The PDK used here is ASAP7 with modified .lib files: the timing, capacitance and power values were changed, while the .lef, .gds and wire RC files are unchanged. All results below are for the modified .lib, and differ from what the original PDK gives.

`config.mk`:
```
export PLATFORM = asap7
export DESIGN_NAME = dwt_level_sched_flat
export DESIGN_NICKNAME = d
export VERILOG_FILES = /design/src/rtl/dwt_level_sched_pkg.sv /design/src/rtl/dwt_level_sched_if.sv /design/src/rtl/dwt_level_sched_wdog.sv /design/src/rtl/dwt_level_sched.sv /design/src/flat_wrapper.sv
export SDC_FILE = /design/constraint.sdc
export NUM_CORES = 1
export LEC_CHECK = 0
export BC_NLDM_LIB_FILES = /design/modified/asap7sc7p5t_AO_RVT_FF_nldm_211120.lib /design/modified/asap7sc7p5t_INVBUF_RVT_FF_nldm_220122.lib /design/modified/asap7sc7p5t_OA_RVT_FF_nldm_211120.lib /design/modified/asap7sc7p5t_SIMPLE_RVT_FF_nldm_211120.lib /design/modified/asap7sc7p5t_SEQ_RVT_FF_nldm_220123.lib
export BUFFER_PORTS_ARGS = -buffer_cell BUFx2_ASAP7_75t_R
export CAP_MARGIN = 20
export CORE_MARGIN = 1
export CORE_UTILIZATION = 50
export CORNER = BC
export CTS_CLUSTER_SIZE = 28
export DETAILED_ROUTE_END_ITERATION = 8
export MAX_ROUTING_LAYER = M5
export PLACE_DENSITY = 0.72
export SYNTH_ARGS = -nofsm -noshare
export SYNTH_HDL_FRONTEND = slang
export SYNTH_SLANG_ARGS = --single-unit
```
`constraint.sdc`:
```
# times in ps, capacitances in fF
create_clock -name clk -period 360 [get_ports clk]
set_input_delay 36 -clock clk [delete_from_list [all_inputs] [get_ports clk]]
set_output_delay 36 -clock clk [all_outputs]
set_load 2 [all_outputs]
```
`src/rtl/dwt_level_sched_pkg.sv`:
```
// Shared types and defaults for the DWT level scheduler.
// The optional watchdog is enabled with the DWT_SCHED_TIMEOUT_EN macro.
package dwt_sched_pkg;

    typedef enum logic [2:0] {
        IDLE,
        CHECK,
        LAUNCH,
        WAIT,
        GAP,
        FIN
    } state_e;

    localparam logic SRC_BUF = 1'b0;
    localparam logic SRC_LL  = 1'b1;

    localparam int DEF_W_WIDTH    = 8;
    localparam int DEF_MAX_LEVELS = 5;
    localparam int DEF_W_LVL      = 3;

endpackage

```
`src/rtl/dwt_level_sched_if.sv`:
```
// Tile-controller and lifting-core signals of the DWT level scheduler.
// The master modport is the scheduler's view; the slave modport is its environment's view.
interface dwt_level_sched_if
    import dwt_sched_pkg::*;
#(
    parameter int W_WIDTH = DEF_W_WIDTH,
    parameter int W_LVL   = DEF_W_LVL
);

    logic               start;
    logic [W_WIDTH-1:0] width;
    logic [W_LVL-1:0]   ndecomp;
    logic               core_ready;
    logic               core_go;
    logic [W_WIDTH-1:0] core_width;
    logic [W_LVL-1:0]   core_level;
    logic               src_sel;
    logic               busy;
    logic               done;
    logic               err;
    logic               timeout;

    modport master (
        input  start, width, ndecomp, core_ready,
        output core_go, core_width, core_level, src_sel, busy, done, err, timeout
    );

    modport slave (
        output start, width, ndecomp, core_ready,
        input  core_go, core_width, core_level, src_sel, busy, done, err, timeout
    );

endinterface

```
`src/rtl/dwt_level_sched_wdog.sv`:
```
// Per-level watchdog for the DWT scheduler: counts WAIT cycles until core_ready.
// Instantiated only when DWT_SCHED_TIMEOUT_EN is defined.
module dwt_sched_wdog #(
    parameter int LIMIT = 4096
) (
    input  logic clk,
    input  logic rstn,
    input  logic active,
    input  logic ready,
    output logic expired
);

    localparam int CW = $clog2(LIMIT) + 1;

    logic [CW-1:0] cnt_q, cnt_d;

    // The count is 0 in the core_go cycle, so expiry lands LIMIT cycles after go.
    always_comb begin
        cnt_d   = (active && !ready) ? cnt_q + 1'b1 : '0;
        expired = active && !ready && (cnt_q == CW'(LIMIT - 1));
    end

    always_ff @(posedge clk) begin
        if (rstn) begin
            cnt_q <= '0;
        end else begin
            cnt_q <= cnt_d;
        end
    end

endmodule

```
`src/rtl/dwt_level_sched.sv`:
```
// Sequences the 5/3 lifting core across the decomposition levels of one tile.
// Define DWT_SCHED_TIMEOUT_EN to add the per-level watchdog and the sticky timeout flag.
module dwt_level_sched
    import dwt_sched_pkg::*;
#(
    parameter int W_WIDTH    = DEF_W_WIDTH,
    parameter int MAX_LEVELS = DEF_MAX_LEVELS,
    parameter int W_LVL      = DEF_W_LVL
`ifdef DWT_SCHED_TIMEOUT_EN
    ,
    parameter int TIMEOUT_CYCLES = 4096
`endif
) (
    input  logic              clk,
    input  logic              rstn,
    dwt_level_sched_if.master sched
);

    state_e             state_q, state_d;
    logic [W_WIDTH-1:0] width_q, width_d;
    logic [W_LVL-1:0]   ndecomp_q, ndecomp_d;
    logic [W_LVL-1:0]   level_q, level_d;
    logic [W_WIDTH-1:0] core_width_q, core_width_d;
    logic               src_sel_q, src_sel_d;
    logic               core_go_q, core_go_d;
    logic               busy_q, busy_d;
    logic               done_q, done_d;
    logic               err_q, err_d;

    logic [W_LVL-1:0]   level_next;
    logic               more_levels;
    logic               wdog_expired;

    // Every level width (w >> l, l < nd) must be even and at least 2.
    function automatic logic cfg_ok(input logic [W_WIDTH-1:0] w, input logic [W_LVL-1:0] nd);
        logic               ok;
        logic [W_WIDTH-1:0] lw;
        ok = (nd != '0) && (int'(nd) <= MAX_LEVELS);
        for (int l = 0; l < MAX_LEVELS; l++) begin
            lw = w >> l;
            if ((l < int'(nd)) && (lw[0] || (lw < W_WIDTH'(2)))) begin
                ok = 1'b0;
            end
        end
        return ok;
    endfunction

    assign level_next  = (level_q == W_LVL'(MAX_LEVELS - 1)) ? level_q : level_q + 1'b1;
    assign more_levels = ({1'b0, level_q} + 1'b1) < {1'b0, ndecomp_q};

    // NOTE: every _d gets its default first, so no path through the case infers a latch.
    always_comb begin
        state_d      = state_q;
        width_d      = width_q;
        ndecomp_d    = ndecomp_q;
        level_d      = level_q;
        core_width_d = core_width_q;
        src_sel_d    = src_sel_q;
        busy_d       = busy_q;
        core_go_d    = 1'b0;
        done_d       = 1'b0;
        err_d        = 1'b0;

        unique case (state_q)
            IDLE: begin
                if (sched.start) begin
                    width_d   = sched.width;
                    ndecomp_d = sched.ndecomp;
                    busy_d    = cfg_ok(sched.width, sched.ndecomp);
                    state_d   = CHECK;
                end
            end
            // busy_q already carries the verdict, so a rejected start never shows busy.
            CHECK: begin
                if (busy_q) begin
                    level_d      = '0;
                    core_width_d = width_q;
                    src_sel_d    = SRC_BUF;
                    state_d      = LAUNCH;
                end else begin
                    err_d   = 1'b1;
                    state_d = IDLE;
                end
            end
            LAUNCH: begin
                core_go_d = 1'b1;
                state_d   = WAIT;
            end
            WAIT: begin
                if (sched.core_ready) begin
                    if (more_levels) begin
                        state_d = GAP;
                    end else begin
                        done_d  = 1'b1;
                        busy_d  = 1'b0;
                        state_d = FIN;
                    end
                end else if (wdog_expired) begin
                    state_d = FIN;
                end
            end
            // Buffer turnaround; the next level's go is issued straight from here.
            GAP: begin
                level_d      = level_next;
                core_width_d = width_q >> level_next;
                src_sel_d    = SRC_LL;
                core_go_d    = 1'b1;
                state_d      = WAIT;
            end
            FIN: begin
                busy_d  = 1'b0;
                state_d = IDLE;
            end
            default: state_d = IDLE;
        endcase
    end

    // NOTE: registers take <= only; a blocking write here would race with readers of the _q values.
    always_ff @(posedge clk) begin
        if (rstn) begin
            state_q      <= IDLE;
            width_q      <= '0;
            ndecomp_q    <= '0;
            level_q      <= '0;
            core_width_q <= '0;
            src_sel_q    <= SRC_BUF;
            core_go_q    <= 1'b0;
            busy_q       <= 1'b0;
            done_q       <= 1'b0;
            err_q        <= 1'b0;
        end else begin
            state_q      <= state_d;
            width_q      <= width_d;
            ndecomp_q    <= ndecomp_d;
            level_q      <= level_d;
            core_width_q <= core_width_d;
            src_sel_q    <= src_sel_d;
            core_go_q    <= core_go_d;
            busy_q       <= busy_d;
            done_q       <= done_d;
            err_q        <= err_d;
        end
    end

`ifdef DWT_SCHED_TIMEOUT_EN
    logic timeout_q, timeout_d;

    dwt_sched_wdog #(
        .LIMIT (TIMEOUT_CYCLES)
    ) u_wdog (
        .clk     (clk),
        .rstn    (rstn),
        .active  (state_q == WAIT),
        .ready   (sched.core_ready),
        .expired (wdog_expired)
    );

    always_comb begin
        timeout_d = timeout_q;
        if ((state_q == IDLE) && sched.start) begin
            timeout_d = 1'b0;
        end else if (wdog_expired) begin
            timeout_d = 1'b1;
        end
    end

    always_ff @(posedge clk) begin
        if (rstn) begin
            timeout_q <= 1'b0;
        end else begin
            timeout_q <= timeout_d;
        end
    end

    assign sched.timeout = timeout_q;
`else
    assign wdog_expired  = 1'b0;
    assign sched.timeout = 1'b0;
`endif

    assign sched.core_go    = core_go_q;
    assign sched.core_width = core_width_q;
    assign sched.core_level = level_q;
    assign sched.src_sel    = src_sel_q;
    assign sched.busy       = busy_q;
    assign sched.done       = done_q;
    assign sched.err        = err_q;

endmodule

```
`src/flat_wrapper.sv`:
```
// flat-port wrapper written by rule: the top's interface ports become plain ports
module dwt_level_sched_flat import dwt_sched_pkg::*;
#(
    parameter int W_WIDTH    = DEF_W_WIDTH,
    parameter int MAX_LEVELS = DEF_MAX_LEVELS,
    parameter int W_LVL      = DEF_W_LVL

)
  (clk, rstn, sched_start, sched_width, sched_ndecomp, sched_core_ready, sched_core_go, sched_core_width, sched_core_level, sched_src_sel, sched_busy, sched_done, sched_err, sched_timeout);
  dwt_level_sched_if #(.W_WIDTH(W_WIDTH), .W_LVL(W_LVL)) sched_i ();
  input  logic clk;
  input  logic rstn;
  input wire logic [$bits(sched_i.start)-1:0] sched_start;
  input wire logic [$bits(sched_i.width)-1:0] sched_width;
  input wire logic [$bits(sched_i.ndecomp)-1:0] sched_ndecomp;
  input wire logic [$bits(sched_i.core_ready)-1:0] sched_core_ready;
  output wire logic [$bits(sched_i.core_go)-1:0] sched_core_go;
  output wire logic [$bits(sched_i.core_width)-1:0] sched_core_width;
  output wire logic [$bits(sched_i.core_level)-1:0] sched_core_level;
  output wire logic [$bits(sched_i.src_sel)-1:0] sched_src_sel;
  output wire logic [$bits(sched_i.busy)-1:0] sched_busy;
  output wire logic [$bits(sched_i.done)-1:0] sched_done;
  output wire logic [$bits(sched_i.err)-1:0] sched_err;
  output wire logic [$bits(sched_i.timeout)-1:0] sched_timeout;
  assign sched_i.start = sched_start;
  assign sched_i.width = sched_width;
  assign sched_i.ndecomp = sched_ndecomp;
  assign sched_i.core_ready = sched_core_ready;
  assign sched_core_go = sched_i.core_go;
  assign sched_core_width = sched_i.core_width;
  assign sched_core_level = sched_i.core_level;
  assign sched_src_sel = sched_i.src_sel;
  assign sched_busy = sched_i.busy;
  assign sched_done = sched_i.done;
  assign sched_err = sched_i.err;
  assign sched_timeout = sched_i.timeout;
  dwt_level_sched #(.W_WIDTH(W_WIDTH), .MAX_LEVELS(MAX_LEVELS), .W_LVL(W_LVL)) u_core (.clk(clk), .rstn(rstn), .sched(sched_i));
endmodule
```
`asap7_excerpts/config.mk`:
```
# Excerpt of asap7/config.mk
# A value set with ?= is a default, which the design's own settings replace.
export DONT_USE_CELLS          = *x1p*_ASAP7* *xp*_ASAP7*
export DONT_USE_CELLS          += SDF* ICG*
export MIN_ROUTING_LAYER       ?= M2
export MIN_CLK_ROUTING_LAYER   ?= M4
export MAX_ROUTING_LAYER       ?= M7
```
`asap7_excerpts/tech.lef`:
```
# Excerpt of asap7/lef/asap7_tech_1x_201209.lef
LAYER M2
  TYPE ROUTING ;
  DIRECTION HORIZONTAL ;
  WIDTH 0.018 ;
  PITCH 0.045 0.036 ;
END M2
LAYER M3
  TYPE ROUTING ;
  DIRECTION VERTICAL ;
  PITCH 0.036 ;
  WIDTH 0.018 ;
END M3
LAYER M4
  TYPE ROUTING ;
  DIRECTION HORIZONTAL ;
  PITCH 0.048 ;
  WIDTH 0.024 ;
END M4
LAYER M5
  TYPE ROUTING ;
  DIRECTION VERTICAL ;
  PITCH 0.048 ;
  WIDTH 0.024 ;
END M5
LAYER M6
  TYPE ROUTING ;
  DIRECTION HORIZONTAL ;
  PITCH 0.064 ;
  WIDTH 0.032 ;
END M6
LAYER M7
  TYPE ROUTING ;
  DIRECTION VERTICAL ;
  PITCH 0.064 ;
  WIDTH 0.032 ;
  TYPE ROUTING ;
  DIRECTION VERTICAL ;
END M7
# Excerpt of asap7/lef/asap7sc7p5t_28_R_1x_220121a.lef
SITE asap7sc7p5t
  CLASS CORE ;
  SIZE 0.054 BY 0.270 ;
END asap7sc7p5t
```
`asap7_excerpts/setRC.tcl`:
```
# Excerpt of asap7/setRC.tcl
# kohm/um and fF/um, for estimates until the routed wires are extracted.
set_layer_rc -layer M2 -resistance 4.62311E-02 -capacitance 1.84542E-01
set_layer_rc -layer M3 -resistance 3.63251E-02 -capacitance 1.53955E-01
set_layer_rc -layer M4 -resistance 2.03083E-02 -capacitance 1.89434E-01
set_layer_rc -layer M5 -resistance 1.93005E-02 -capacitance 1.71593E-01
set_layer_rc -layer M6 -resistance 1.18619E-02 -capacitance 1.76146E-01
set_layer_rc -layer M7 -resistance 1.25311E-02 -capacitance 1.47030E-01
set_wire_rc -signal -resistance 3.23151E-02 -capacitance 1.73323E-01
set_wire_rc -clock -resistance 5.13971E-02 -capacitance 1.44549E-01
```
`asap7_excerpts/modified/cells.lib`:
```
/* modified .lib (not the original values) */
/* Excerpt of the modified library that the flow read. It holds, for a selection of cell families,
   the type with the most instances after synthesis. It also covers part of the worst setup path
   after layout. Delay tables are given for some arcs of that path, cut to the rows and columns near
   its slews and loads. Further tables are examples, with their first few index points only. All
   files have the units and conditions of the first. Everything else is left out. */
/* /design/modified/asap7sc7p5t_AO_RVT_FF_nldm_211120.lib (modified) */
library (asap7sc7p5t_AO_RVT_FF_nldm_211120) {
  delay_model : table_lookup;
  capacitive_load_unit (1,ff);
  leakage_power_unit : "1pW";
  time_unit : "1ps";
  voltage_unit : "1V";
  nom_voltage : 0.77;
  lu_table_template (delay_template_7x7_x1) {
    variable_1 : input_net_transition;
    variable_2 : total_output_net_capacitance;
  }
  power_lut_template (power_template_7x7_x1) {
    variable_1 : input_transition_time;
    variable_2 : total_output_net_capacitance;
  }
  cell (AO21x1_ASAP7_75t_R) {
    area : 0.08748;
    leakage_power () {
      value : 71.3531;
    }
    pin (Y) {
      direction : output;
      function : "(A1 * A2) + (B)";
      max_capacitance : 46.08;
      timing () {
        related_pin : "A1";
        timing_sense : positive_unate;
        timing_type : combinational;
        cell_rise (delay_template_7x7_x1) {
          index_1 ("5, 10, 20");
          index_2 ("0.72, 1.44");
          values ( \
            "10.3366, 12.2435", \
            "11.0726, 12.9826", \
            "12.2912, 14.2362" \
          );
        }
      }
      internal_power () {
        related_pin : "B";
        when : "(!A1 * !A2)";
        rise_power (power_template_7x7_x1) {
          index_1 ("5, 10");
          index_2 ("0.72, 1.44, 2.88");
          values ( \
            "0.125809, 0.131727, 0.13686", \
            "0.119768, 0.124638, 0.129951" \
          );
        }
      }
    }
    pin (A1) {
      direction : input;
      capacitance : 0.452606;
    }
    pin (A2) {
      direction : input;
      capacitance : 0.462946;
    }
    pin (B) {
      direction : input;
      capacitance : 0.463158;
    }
  }
}
/* /design/modified/asap7sc7p5t_INVBUF_RVT_FF_nldm_220122.lib (modified) */
library (asap7sc7p5t_INVBUF_RVT_FF_nldm_211120) {
  lu_table_template (delay_template_7x7_x1) {
    variable_1 : input_net_transition;
    variable_2 : total_output_net_capacitance;
  }
  cell (BUFx2_ASAP7_75t_R) {
    area : 0.0729;
    leakage_power () {
      value : 72.1922;
    }
    pin (Y) {
      direction : output;
      function : "A";
      max_capacitance : 92.16;
      timing () {
        related_pin : "A";
        timing_sense : positive_unate;
        timing_type : combinational;
        cell_fall (delay_template_7x7_x1) {
          index_1 ("10, 20, 40");
          index_2 ("1.44, 2.88");
          values ( \
            "14.582, 16.7277", \
            "17.6138, 19.768", \
            "22.2257, 24.5054" \
          );
        }
      }
    }
    pin (A) {
      direction : input;
      capacitance : 0.530879;
    }
  }
  cell (INVx1_ASAP7_75t_R) {
    area : 0.04374;
    leakage_power () {
      value : 41.4226;
    }
    pin (Y) {
      direction : output;
      function : "!A";
      max_capacitance : 46.08;
      timing () {
        related_pin : "A";
        timing_sense : negative_unate;
        timing_type : combinational;
        cell_fall (delay_template_7x7_x1) {
          index_1 ("40, 80");
          index_2 ("5.76, 11.52");
          values ( \
            "16.0774, 24.1351", \
            "21.0199, 31.2906" \
          );
        }
      }
    }
    pin (A) {
      direction : input;
      capacitance : 0.526461;
    }
  }
}
/* /design/modified/asap7sc7p5t_OA_RVT_FF_nldm_211120.lib (modified) */
library (asap7sc7p5t_OA_RVT_FF_nldm_211120) {
  lu_table_template (delay_template_7x7_x1) {
    variable_1 : input_net_transition;
    variable_2 : total_output_net_capacitance;
  }
  power_lut_template (power_template_7x7_x1) {
    variable_1 : input_transition_time;
    variable_2 : total_output_net_capacitance;
  }
  cell (OA211x2_ASAP7_75t_R) {
    area : 0.11664;
    leakage_power () {
      value : 174.693;
    }
    pin (Y) {
      direction : output;
      function : "(A1 * B * C) + (A2 * B * C)";
      max_capacitance : 92.16;
      timing () {
        related_pin : "A1";
        timing_sense : positive_unate;
        timing_type : combinational;
        cell_rise (delay_template_7x7_x1) {
          index_1 ("5, 10");
          index_2 ("1.44, 2.88, 5.76");
          values ( \
            "15.4872, 17.7948, 21.6061", \
            "16.623, 18.854, 22.6836" \
          );
        }
      }
      internal_power () {
        related_pin : "C";
        when : "(!A1 * A2 * B)";
        rise_power (power_template_7x7_x1) {
          index_1 ("5, 10, 20");
          index_2 ("1.44, 2.88, 5.76");
          values ( \
            "0.292664, 0.300315, 0.31209", \
            "0.28995, 0.297342, 0.309219", \
            "0.286581, 0.292826, 0.296468" \
          );
        }
      }
    }
    pin (A1) {
      direction : input;
      capacitance : 0.411286;
    }
    pin (A2) {
      direction : input;
      capacitance : 0.433518;
    }
    pin (B) {
      direction : input;
      capacitance : 0.332133;
    }
    pin (C) {
      direction : input;
      capacitance : 0.339918;
    }
  }
}
/* /design/modified/asap7sc7p5t_SIMPLE_RVT_FF_nldm_211120.lib (modified) */
library (asap7sc7p5t_SIMPLE_RVT_FF_nldm_250407) {
  lu_table_template (delay_template_7x7) {
    variable_1 : input_net_transition;
    variable_2 : total_output_net_capacitance;
  }
  cell (AND3x1_ASAP7_75t_R) {
    area : 0.08748;
    cell_leakage_power : 94.789;
    leakage_power () {
      value : 94.789;
    }
    pin (Y) {
      direction : output;
      function : "(A * B * C)";
      max_capacitance : 46.08;
      timing () {
        related_pin : "A";
        timing_sense : positive_unate;
        timing_type : combinational;
        cell_rise (delay_template_7x7) {
          index_1 ("5, 10, 20");
          index_2 ("0.72, 1.44, 2.88");
          values ( \
            "15.0723, 17.522, 21.7049", \
            "16.2739, 18.7099, 22.8864", \
            "18.6558, 21.1046, 25.2942" \
          );
        }
      }
    }
    pin (A) {
      direction : input;
      capacitance : 0.620656;
    }
    pin (B) {
      direction : input;
      capacitance : 0.581825;
    }
    pin (C) {
      direction : input;
      capacitance : 0.613146;
    }
  }
  cell (NAND2x1_ASAP7_75t_R) {
    area : 0.08748;
    cell_leakage_power : 62.0694;
    leakage_power () {
      value : 62.0694;
    }
    pin (Y) {
      direction : output;
      function : "(!A) + (!B)";
      max_capacitance : 46.08;
      timing () {
        related_pin : "A";
        timing_sense : negative_unate;
        timing_type : combinational;
        cell_rise (delay_template_7x7) {
          index_1 ("5, 10");
          index_2 ("0.72, 1.44, 2.88");
          values ( \
            "5.89375, 7.41547, 10.3735", \
            "7.13942, 8.67023, 11.6484" \
          );
        }
      }
    }
    pin (A) {
      direction : input;
      capacitance : 1.08977;
    }
    pin (B) {
      direction : input;
      capacitance : 1.09136;
    }
  }
  cell (NOR2x1_ASAP7_75t_R) {
    area : 0.08748;
    cell_leakage_power : 34.8634;
    leakage_power () {
      value : 34.8634;
    }
    pin (Y) {
      direction : output;
      function : "(!A * !B)";
      max_capacitance : 46.08;
      timing () {
        related_pin : "A";
        timing_sense : negative_unate;
        timing_type : combinational;
        cell_rise (delay_template_7x7) {
          index_1 ("5, 10, 20");
          index_2 ("0.72, 1.44, 2.88");
          values ( \
            "3.70679, 4.73882, 6.75734", \
            "4.37261, 5.43758, 7.4662", \
            "5.2304, 6.50014, 8.75426" \
          );
        }
      }
    }
    pin (A) {
      direction : input;
      capacitance : 0.827974;
    }
    pin (B) {
      direction : input;
      capacitance : 0.839184;
    }
  }
  cell (OR3x1_ASAP7_75t_R) {
    area : 0.08748;
    cell_leakage_power : 54.605;
    leakage_power () {
      value : 54.605;
    }
    pin (Y) {
      direction : output;
      function : "(A) + (B) + (C)";
      max_capacitance : 46.08;
      timing () {
        related_pin : "A";
        timing_sense : positive_unate;
        timing_type : combinational;
        cell_rise (delay_template_7x7) {
          index_1 ("5, 10, 20");
          index_2 ("0.72, 1.44");
          values ( \
            "8.98698, 10.8595", \
            "10.253, 12.1279", \
            "11.9822, 13.8841" \
          );
        }
      }
    }
    pin (A) {
      direction : input;
      capacitance : 0.496808;
    }
    pin (B) {
      direction : input;
      capacitance : 0.466022;
    }
    pin (C) {
      direction : input;
      capacitance : 0.491164;
    }
  }
  cell (TIELOx1_ASAP7_75t_R) {
    area : 0.04374;
    cell_leakage_power : 1.2354;
    leakage_power () {
      value : 1.2354;
    }
    pin (L) {
      direction : output;
      function : "0";
    }
  }
  cell (XNOR2x2_ASAP7_75t_R) {
    area : 0.16038;
    cell_leakage_power : 149.734;
    leakage_power () {
      value : 149.734;
    }
    pin (Y) {
      direction : output;
      function : "(A * B) + (!A * !B)";
      max_capacitance : 92.16;
      timing () {
        related_pin : "A";
        timing_sense : non_unate;
        timing_type : combinational;
        cell_rise (delay_template_7x7) {
          index_1 ("5, 10");
          index_2 ("1.44, 2.88, 5.76");
          values ( \
            "18.8691, 20.9325, 24.6369", \
            "19.9205, 21.9888, 25.6895" \
          );
        }
      }
    }
    pin (A) {
      direction : input;
      capacitance : 0.941549;
    }
    pin (B) {
      direction : input;
      capacitance : 0.882476;
    }
  }
}
/* /design/modified/asap7sc7p5t_SEQ_RVT_FF_nldm_220123.lib (modified) */
library (asap7sc7p5t_SEQ_RVT_FF_nldm_220123) {
  lu_table_template (delay_template_7x7) {
    variable_1 : input_net_transition;
    variable_2 : total_output_net_capacitance;
  }
  power_lut_template (passive_power_template_7x1) {
    variable_1 : input_transition_time;
  }
  cell (DFFHQNx1_ASAP7_75t_R) {
    area : 0.2916;
    leakage_power () {
      value : 138.642;
    }
    pin (QN) {
      direction : output;
      function : "IQN";
      max_capacitance : 46.08;
      timing () {
        related_pin : "CLK";
        timing_sense : non_unate;
        timing_type : rising_edge;
        cell_rise (delay_template_7x7) {
          index_1 ("10, 20");
          index_2 ("11.52, 23.04");
          values ( \
            "60.1872, 86.6307", \
            "62.4188, 88.8705" \
          );
        }
      }
    }
    pin (CLK) {
      direction : input;
      capacitance : 0.370627;
      internal_power () {
        when : "(!D * !QN)";
        fall_power (passive_power_template_7x1) {
          index_1 ("5, 10");
          values ( \
            "0.496358, 0.492351" \
          );
        }
      }
    }
    pin (D) {
      direction : input;
      capacitance : 0.441158;
    }
    ff (IQN,IQNN) {
      clocked_on : "CLK";
      next_state : "!D";
    }
  }
}
```
# results with the modified .lib
# --- The excerpt's cells in the synthesized netlist ---
synth_cells_by_type:
  columns: ["cell_type", "n", "total_area_um2"]
  rows:
  - ["DFFHQNx1", 30, 8.748]
  - ["INVx1", 28, 1.225]
  - ["BUFx2", 22, 1.604]
  - ["AO21x1", 21, 1.837]
  - ["NAND2x1", 21, 1.837]
  - ["AND3x1", 18, 1.575]
  - ["OA211x2", 17, 1.983]
  - ["OR3x1", 12, 1.050]
  - ["NOR2x1", 6, 0.525]
  - ["XNOR2x2", 1, 0.160]
  - ["TIELOx1", 1, 0.044]
  - ["other types (25)", 63, 7.625]
  - ["total", 240, 28.212]

# --- Worst setup path after layout, arc by arc ---
# Loads are pin plus wire capacitance. Wire resistance can move a delay away from a plain table lookup.
layout_path_start:
  path_kind: "register to output"
  launch_clock_arrival_ps: 34.0
layout_path_arcs:
  columns: ["cell_type", "pins", "edge_in_out", "wire_delay_in_ps", "in_slew_ps", "load_fF", "cell_delay_ps"]
  rows:
  - ["DFFHQNx1", "CLK->QN", "rise->rise", 0.0, 17.9, 13.15, 64.8]
  - ["INVx1", "A->Y", "rise->fall", 1.6, 76.0, 8.23, 24.0]
  - ["BUFx2", "A->Y", "fall->fall", 0.9, 35.6, 2.11, 22.2]
layout_path_end:
  arrival_ps: 147.7
  required_ps: 324.0
  path_slack_ps: 176.3

# results with the modified .lib
==> flow_metrics.py <==
metrics = {
    "run_status": {
        "status": "finished clean",
    },
    "timing": {
        "holdWs_ps": 16.7,
        "period_minus_slack_ps": 184,
        "setup_slack_ps": 176,
        "setup_violations": 0,
        "slew-limit-headroom": 0.651,
        "rsz0062_at_grt": "no",
        "post-route-period-util": 0.510,
        "max_freq_ghz": 5.44,
        "worst_pin_slew_ps": 112,
        "finalSetupTns_ps": 0,
        "final_hold_viol_count": 0,
        "drv_slew": 0,
        "skew_ps": 2.57,
    },
    "run": {
        "cap_violations": 0,
    },
    "floorplan": {
        "die-height_um": 9.51,
        "die_w_um": 9.51,
        "start_util": 0.519,
        "ios": 32,
        "core_um2": 54.3,
        "fp.dieArea_um2": 90.5,
        "rows": 27,
    },
    "global_routing": {
        "first_global_vias": 1926,
        "m2_usage": 0.178,
        "grt.m4_usage": 0.0280,
        "grt_pass1_wl_um": 856,
        "use_m3": 0.136,
        "grt_busiest_layer": "M2",
        "grt_max_degree": 23,
        "grtUsageTotal": 0.0982,
        "overflow": 0,
    },
    "min_path": {
        "hp-class": "in2reg",
        "holdPathStages": 2,
        "worstHoldStart": "rstn",
        "min_to": "u_core.sched.core_level[2]",
    },
    "detailed_routing": {
        "first_pass_iters": 2,
        "detail-route-antenna-nets": 0,
        "dr_total_vias": 2092,
        "viasPerCell": 6.88,
        "dr.first_iter.drc_count": 45,
        "drc": 0,
        "wl_per_cell_um": 1.70,
        "wirelength_um": 518,
    },
    "cells_and_area": {
        "diodes": 0,
        "drive_gt1_frac": 0.312,
        "areaGrowthSynthToFinish_pct": 7.70,
        "seqCellArea_um2": 8.75,
        "multi_input_area_um2": 15.8,
        "nets": 264,
        "num-fill-cells": 308,
    },
    "clock_tree": {
        "clock-sinks": 30,
        "cts_tree": "built",
        "cts_root_buf": "BUFx2",
        "ctsHoldBuffers": 0,
        "clk_latency_ps": 35,
        "htree_levels": 2,
        "cts-buffers-inserted": 5,
        "cts_buffer_depth": 2,
        "clk_pin_slew_ps": 18,
        "cts_setup_buffers": 0,
        "cts_resized": 0,
    },
    "logic_synthesis": {
        "ys_seq_area_frac": 0.310,
        "synth_commonest_cells": "DFFHQNx1 (30), INVx1 (28), BUFx2 (22), AO21x1 (21), NAND2x1 (21)",
        "yosys-top-cells-area": "DFFHQNx1 (31%), OA211x2 (7.0%), AO21x1 (6.5%)",
        "syn_area_um2": 28.2,
        "yosysUniqueCellTypes": 36,
        "synth_area_per_cell_um2": 0.118,
        "ys_warn_count": 1,
        "ys_seq_elements": 30,
        "synth_top_area_frac": 0.310,
        "synth_ff_type": "DFFHQNx1",
        "synth.most_common_cell": "DFFHQNx1",
        "postSynth.asyncResetShare": 0,
        "syn_nets": 255,
        "syn_inst": 240,
        "yosysTopAreaCell": "DFFHQNx1",
    },
    "power_and_ir_drop": {
        "ir_drop_mv": 1.18,
        "p_leak_uw": 0.0196,
        "powerDensity_nw_per_um2": 7590,
    },
    "worst_setup_path": {
        "rr_startpoint": "u_core.sched.core_level[0]",
        "reg2reg_slack_ps": 180,
        "reg2reg_depth": 6,
        "r2r_end": "u_core.sched.core_width[2]",
        "crit_type": "reg2out",
        "crit_start": "u_core.sched.core_level[0]",
        "required_ps": 324,
        "cp_max_fo": 15,
        "end_kind": "output pin",
        "worstPathArrival_ps": 148,
        "crit_path_start_kind": "register",
    },
    "placed_design": {
        "dp_slack_ps": 181,
        "dp_hpwl_um": 372,
        "place.gp.congestion": 0.551,
        "io_buffers": 30,
    },
}
-- through the flow --
step	cell area, um2	util	instances	total power, uW
after CTS	30.4	0.559	304	231
final	30.4	0.559	304	230
after floorplan	28.2	-	240	160
after detailed placement	29.7	0.546	296	164
after global routing	30.4	0.559	304	239
after global placement	29.7	0.546	296	164
-- final cells by class --
type,count,share of cell area
clock buffers,8,0.0235
inverters,29,0.0422
multi-input cells,152,0.521
flip-flops and latches,30,0.288
well taps,54,0.0518
tie cells,1,0.00144
repair buffers,30,0.0720
-- kinds of logic after synthesis --
kind of cell	after synthesis	synth area share
DFF	30	0.310
and+or+nand+nor	77	0.255
buffers and inverters	57	0.127
AOI/OAI and AO/OA	74	0.301
xor gates and xnor gates	1	0.00568
other	1	0.00155
-- worst max-delay path, stage by stage, from the launching register on --
cell and delay, ps:
DFFHQNx1 65, INVx1 24, BUFx2 22
-- report_power, final --
group | total, uW | internal [uW] | leakage [uW] | switching (uW)
logic | 55.6 | 30.0 | 0.0146 | 25.6
registers | 106 | 93.8 | 0.00450 | 12.1
clock network | 68.9 | 33.0 | 0.000424 | 35.9
-- placed cells by master (no fill, tap or decap), types with 5 or more instances in the layout --
cell	count
NAND2x1	21
OA211x2	17
AO21x1	21
OAI21x1	5
BUFx2	35
INVx1	28
DFFHQNx1	30
AOI21x1	6
OA21x2	9
OR4x1	7
AND3x1	18
OR3x1	12
NOR2x1	6
-- registers in the layout (all words and copies together), names as in the netlist --
signal and cells:
u_core.sched.core_width 8, u_core.width_q 8, u_core.ndecomp_q 3, u_core.sched.core_level 3, u_core.state_q 3, u_core.sched.busy 1, u_core.sched.core_go 1, u_core.sched.done 1
u_core.sched.err 1, u_core.sched.src_sel 1
-- per-layer routing --
| layer | vias up | wire [um] |
|---|---|---|
| M2 | 1109 | 230 |
| M7 | - | 0 |
| M5 | 0 | 19 |
| M4 | 20 | 38 |
| M3 | 118 | 231 |
| M1 | 845 | - |
| M6 | 0 | 0 |
-- worst max path at each step --
stage | end | slack [ps] | cells after the start
after floorplan | u_core.sched.core_width[1] | 201 | 8
after global placement | u_core.sched.core_width[1] | 182 | 6
after detailed placement | u_core.width_q[5] | 181 | 4
after CTS | sched_core_level[0] | 177 | 2
after global routing | sched_core_level[0] | 170 | 2
final | sched_core_level[0] | 176 | 2
(Power assumes the default switching activity.)
